<file path="src/rtl/spi_frame_decoder.sv">
// rtl/spi_frame_decoder.sv - synchronizes SPI chip-enable and decodes SYNC/CMD/ARG/CHECKSUM frames
module spi_frame_decoder #(
    parameter logic [7:0] SYNC_BYTE      = 8'hA5,
    parameter int         TIMEOUT_CYCLES = 100000
) (
    input  logic       clk,
    input  logic       reset,
    input  logic       ce,
    input  logic [7:0] spi_data,
    output logic       byte_stb,
    output logic       cmd_valid,
    output logic [7:0] cmd,
    output logic [7:0] arg,
    output logic       frame_err,
    output logic [7:0] err_count
);

    localparam int            CW   = (TIMEOUT_CYCLES > 2) ? $clog2(TIMEOUT_CYCLES) : 1;
    localparam logic [CW-1:0] TMAX = CW'(TIMEOUT_CYCLES - 1);

    typedef enum logic [1:0] {WAIT_SYNC, GET_CMD, GET_ARG, GET_CSUM} state_t;

    state_t        state_q, state_d;
    logic          ce_s1_q, ce_s2_q, ce_s3_q;
    logic          byte_stb_q, byte_stb_d;
    logic [7:0]    byte_q, byte_d;
    logic [7:0]    cmd_tmp_q, cmd_tmp_d, arg_tmp_q, arg_tmp_d;
    logic [7:0]    cmd_q, cmd_d, arg_q, arg_d;
    logic          cmd_valid_q, cmd_valid_d;
    logic          frame_err_q, frame_err_d;
    logic [7:0]    err_count_q, err_count_d;
    logic [CW-1:0] tcnt_q, tcnt_d;
    logic          byte_evt, err_inc;

    // Falling edge of the synchronized chip-enable marks a completed byte.
    assign byte_evt = ~ce_s2_q & ce_s3_q;

    always_comb begin
        state_d     = state_q;
        byte_stb_d  = byte_evt;
        byte_d      = byte_evt ? spi_data : byte_q;
        cmd_tmp_d   = cmd_tmp_q;
        arg_tmp_d   = arg_tmp_q;
        cmd_d       = cmd_q;
        arg_d       = arg_q;
        cmd_valid_d = 1'b0;
        frame_err_d = 1'b0;
        err_inc     = 1'b0;
        tcnt_d      = tcnt_q;

        // A byte arriving on the timeout cycle takes precedence over the timeout.
        if (byte_stb_q) begin
            tcnt_d = '0;
            unique case (state_q)
                WAIT_SYNC: if (byte_q == SYNC_BYTE) state_d = GET_CMD;
                GET_CMD: begin
                    cmd_tmp_d = byte_q;
                    state_d   = GET_ARG;
                end
                GET_ARG: begin
                    arg_tmp_d = byte_q;
                    state_d   = GET_CSUM;
                end
                GET_CSUM: begin
                    if (byte_q == (SYNC_BYTE ^ cmd_tmp_q ^ arg_tmp_q)) begin
                        cmd_d       = cmd_tmp_q;
                        arg_d       = arg_tmp_q;
                        cmd_valid_d = 1'b1;
                    end else begin
                        frame_err_d = 1'b1;
                        err_inc     = 1'b1;
                    end
                    state_d = WAIT_SYNC;
                end
                default: state_d = WAIT_SYNC;
            endcase
        end else if (state_q != WAIT_SYNC && tcnt_q == TMAX) begin
            state_d     = WAIT_SYNC;
            frame_err_d = 1'b1;
            err_inc     = 1'b1;
            tcnt_d      = '0;
        end else if (state_q == WAIT_SYNC) begin
            tcnt_d = '0;
        end else begin
            tcnt_d = tcnt_q + CW'(1);
        end

        err_count_d = (err_inc && err_count_q != 8'hFF) ? err_count_q + 8'd1 : err_count_q;
    end

    always_ff @(posedge clk or negedge reset) begin
        if (!reset) begin
            state_q     <= WAIT_SYNC;
            ce_s1_q     <= 1'b0;
            ce_s2_q     <= 1'b0;
            ce_s3_q     <= 1'b0;
            byte_stb_q  <= 1'b0;
            byte_q      <= 8'h00;
            cmd_tmp_q   <= 8'h00;
            arg_tmp_q   <= 8'h00;
            cmd_q       <= 8'h00;
            arg_q       <= 8'h00;
            cmd_valid_q <= 1'b0;
            frame_err_q <= 1'b0;
            err_count_q <= 8'h00;
            tcnt_q      <= '0;
        end else begin
            state_q     <= state_d;
            ce_s1_q     <= ce;
            ce_s2_q     <= ce_s1_q;
            ce_s3_q     <= ce_s2_q;
            byte_stb_q  <= byte_stb_d;
            byte_q      <= byte_d;
            cmd_tmp_q   <= cmd_tmp_d;
            arg_tmp_q   <= arg_tmp_d;
            cmd_q       <= cmd_d;
            arg_q       <= arg_d;
            cmd_valid_q <= cmd_valid_d;
            frame_err_q <= frame_err_d;
            err_count_q <= err_count_d;
            tcnt_q      <= tcnt_d;
        end
    end

    assign byte_stb  = byte_stb_q;
    assign cmd_valid = cmd_valid_q;
    assign cmd       = cmd_q;
    assign arg       = arg_q;
    assign frame_err = frame_err_q;
    assign err_count = err_count_q;

endmodule

</file>
<file path="config.mk">
export PLATFORM = asap7
export DESIGN_NAME = spi_frame_decoder
export DESIGN_NICKNAME = d
export VERILOG_FILES = /design/src/rtl/spi_frame_decoder.sv
export SDC_FILE = /design/constraint.sdc
export NUM_CORES = 1
export LEC_CHECK = 0
export BUFFER_PORTS_ARGS = -buffer_cell BUFx2_ASAP7_75t_R
export CORE_UTILIZATION = 40
export CORNER = BC
export DETAILED_ROUTE_END_ITERATION = 16
export PLACE_DENSITY = 0.59
export SKIP_CTS_REPAIR_TIMING = 1
export SYNTH_ARGS = -nofsm -noshare
export SYNTH_HDL_FRONTEND = slang
export SYNTH_SLANG_ARGS = --single-unit
</file>
<file path="constraint.sdc">
# times in ps, capacitances in fF
create_clock -name clk -period 430 [get_ports clk]
set_input_delay 21.5 -clock clk [delete_from_list [all_inputs] [get_ports clk]]
set_output_delay 21.5 -clock clk [all_outputs]
set_load 3 [all_outputs]
</file>
==> reports/results.ini <==
[final_layout]
fin_util_pct=49.3
syn2layout_area_growth_pct=19.5
nNetsFinal=469
final_cell_mix=DFFASRHQNx1 (73), TIEHIx1 (73), BUFx2 (57)
diodes=0
drive_above_1_share_pct=29.8
stdcell_count=541

[placed_design]
gp_congestion=0.535
port_buffers=37
dp_cells=510
hpwl_microns=592

[setup_path]
cpPeakStageDelay_ps=97
cp_cell_sequence=XOR2x2, XNOR2x2, AND4x1, AND3x1, OA21x2
crit_required_ps=463
crit_type=register to register
cp-start-kind=register
critPathArrivalTime_ps=327
end_kind=register
path_buf_inv=0
cp_top_family=simple AND/OR/NAND/NOR gates
crit_fanout=33
critPathSlowestCell=AND3x1

[clock_network]
cts_root_buf=BUFx4
clk_pin_slew_ps=16
cts_num_sinks=73
clk_latency_ps=46
cts_tree=done
cts_buffers=9
h-tree-depth=3
clock_path_buffers=2

[floorplanning]
num_io_pins=38
dieWidth_microns=13.4
dieArea_sq_um=179
std_cell_rows=41
core_sq_um=126
fp.dieH_microns=13.4
initial_core_util_pct=41.3

[drt]
firstDrtPassIters=3
wl_per_cell_microns=1.53
num_vias=3259
post_drt_via_cell_ratio=6.02
drc_errors=0
drt_iter0_markers=48
ant_nets=0
drt-total-wl_microns=828

[timing]
fin_crit_ps=295
finalHoldViolations=0
clock_skew_ps=3.30
setup_violations=0
hold_ws_ps=7.95
fmax_ghz=3.40
setup_tns_ps=0
tightest_slew_ps=264
slew_headroom_pct=17.5
rsz0062_at_grt=no
finalMaxSlewViolations=0
min_period_over_period_pct=68.5

[global_routing]
grt_pass1_vias=2937
grt_max_degree=74
grt.overflow.total=0
track_usage_pct=6.13
grt_pass1_wl_mm=1.41

[synthesis]
yosys_warnings=1
synthCells=332
ys_types=27
synthFlopType=DFFASRHQNx1
syn-cell-area_sq_um=51.8
yosys_register_bits=73
seq_area_frac_synth_pct=53.4
synthArstFlopShare_pct=100
synth_area_per_cell_sq_um=0.156

[power_and_ir_drop]
leakage_uw=0.0293
power.total_uw=708
ir_drop_uv=3200
pwr_density_cell_mw_per_mm2=11400

[status]
status=finished, final reports clean

[hold_path]
min_path_type=input port to register

[job]
max-cap-violations=0

==> synth_stat cells (6+ instances only) <==
| library cell | instances | area [sq um] |
|---|---|---|
| DFFASRHQNx1 | 73 | 27.7 |
| NAND2x1 | 33 | 2.89 |
| XNOR2x2 | 12 | 1.92 |
| INVx1 | 39 | 1.71 |
| AND4x1 | 6 | 0.612 |
| NOR2x1 | 10 | 0.875 |
| AO21x1 | 14 | 1.22 |
| AOI21x1 | 18 | 2.10 |
| AND2x2 | 17 | 1.49 |
| AND3x1 | 20 | 1.75 |
| OR4x1 | 8 | 0.816 |
| OA21x2 | 21 | 2.14 |
| OR3x1 | 15 | 1.31 |
| XOR2x2 | 7 | 1.12 |
| BUFx2 | 12 | 0.875 |
| OR2x2 | 7 | 0.612 |
==> worst reg2reg max path, delay by kind of cell (launching register included) <==
kind / cells / stage delay [ps]
and+or+nand+nor: 2 / 127
AOI/OAI and AO/OA: 1 / 45
xor gates and xnor gates: 2 / 53
DFF: 1 / 57
==> final timing paths <==
kind                                             from                       end  slack, ps  depth (start not counted)
worst max register to register  byte_q[7]$_DFFE_PN0P_        cmd[5]$_DFFE_PN0P_        135                          5
min in group asynchronous                       reset      tcnt_q[12]$_DFF_PN0_         13                          1
max in group asynchronous                       reset  err_count[5]$_DFFE_PN0P_        351                          1
worst min register to register      ce_s1_q$_DFF_PN0_         ce_s2_q$_DFF_PN0_         31                          1
worst min-delay path                               ce         ce_s1_q$_DFF_PN0_          8                          4
worst max-delay path            byte_q[7]$_DFFE_PN0P_        cmd[5]$_DFFE_PN0P_        135                          5
==> per-stage QoR <==
stage / area, sq um / setup slack, ps
after floorplan: 55.0 / 188
after global placement: 59.1 / 143
after detailed placement: 59.1 / 139
after CTS: 60.6 / 136
after global routing: 61.9 / 127
final: 61.9 / 135
==> where the power goes <==
group	total, uW	internal [uW]	switching [uW]
sequential	318	251	66.3
clock	163	84.1	79.3
combinational	227	133	94.1
==> cells by family after synthesis <==
family	after synthesis	synth area share (%)
AO/OA/AOI/OAI	64	13.7
XOR/XNOR	19	5.88
buffers and inverters	52	5.15
flip-flops	73	53.4
other	1	0.0844
AND/OR/NAND/NOR	123	21.8
==> layer usage <==
metal / routed length (microns) / global-route usage (%)
M7: 0 / 0
M6: 0 / 0
M5: 24 / 2.03
M4: 52 / 2.88
M3: 382 / 10.6
M2: 368 / 15.1
==> flip-flops by register name, summed over array words and instances (netlist names) <==
register	flops
arg	8
arg_tmp_q	8
byte_q	8
byte_stb	1
ce_s1_q	1
ce_s2_q	1
ce_s3_q	1
cmd	8
cmd_tmp_q	8
cmd_valid	1
err_count	8
frame_err	1
state_q	2
tcnt_q	17
==> area by class of cell <==
| class | count | area (sq um) |
|---|---|---|
| Inverter | 39 | 1.71 |
| Clock buffer | 12 | 1.46 |
| Tap cell | 82 | 2.39 |
| Timing Repair Buffer | 56 | 4.08 |
| Tie cell | 73 | 3.19 |
| Fill cell | 701 | 63.6 |
| Multi-Input combinational cell | 206 | 21.4 |
| Sequential cell | 73 | 27.7 |
(Power assumes the default switching activity.)
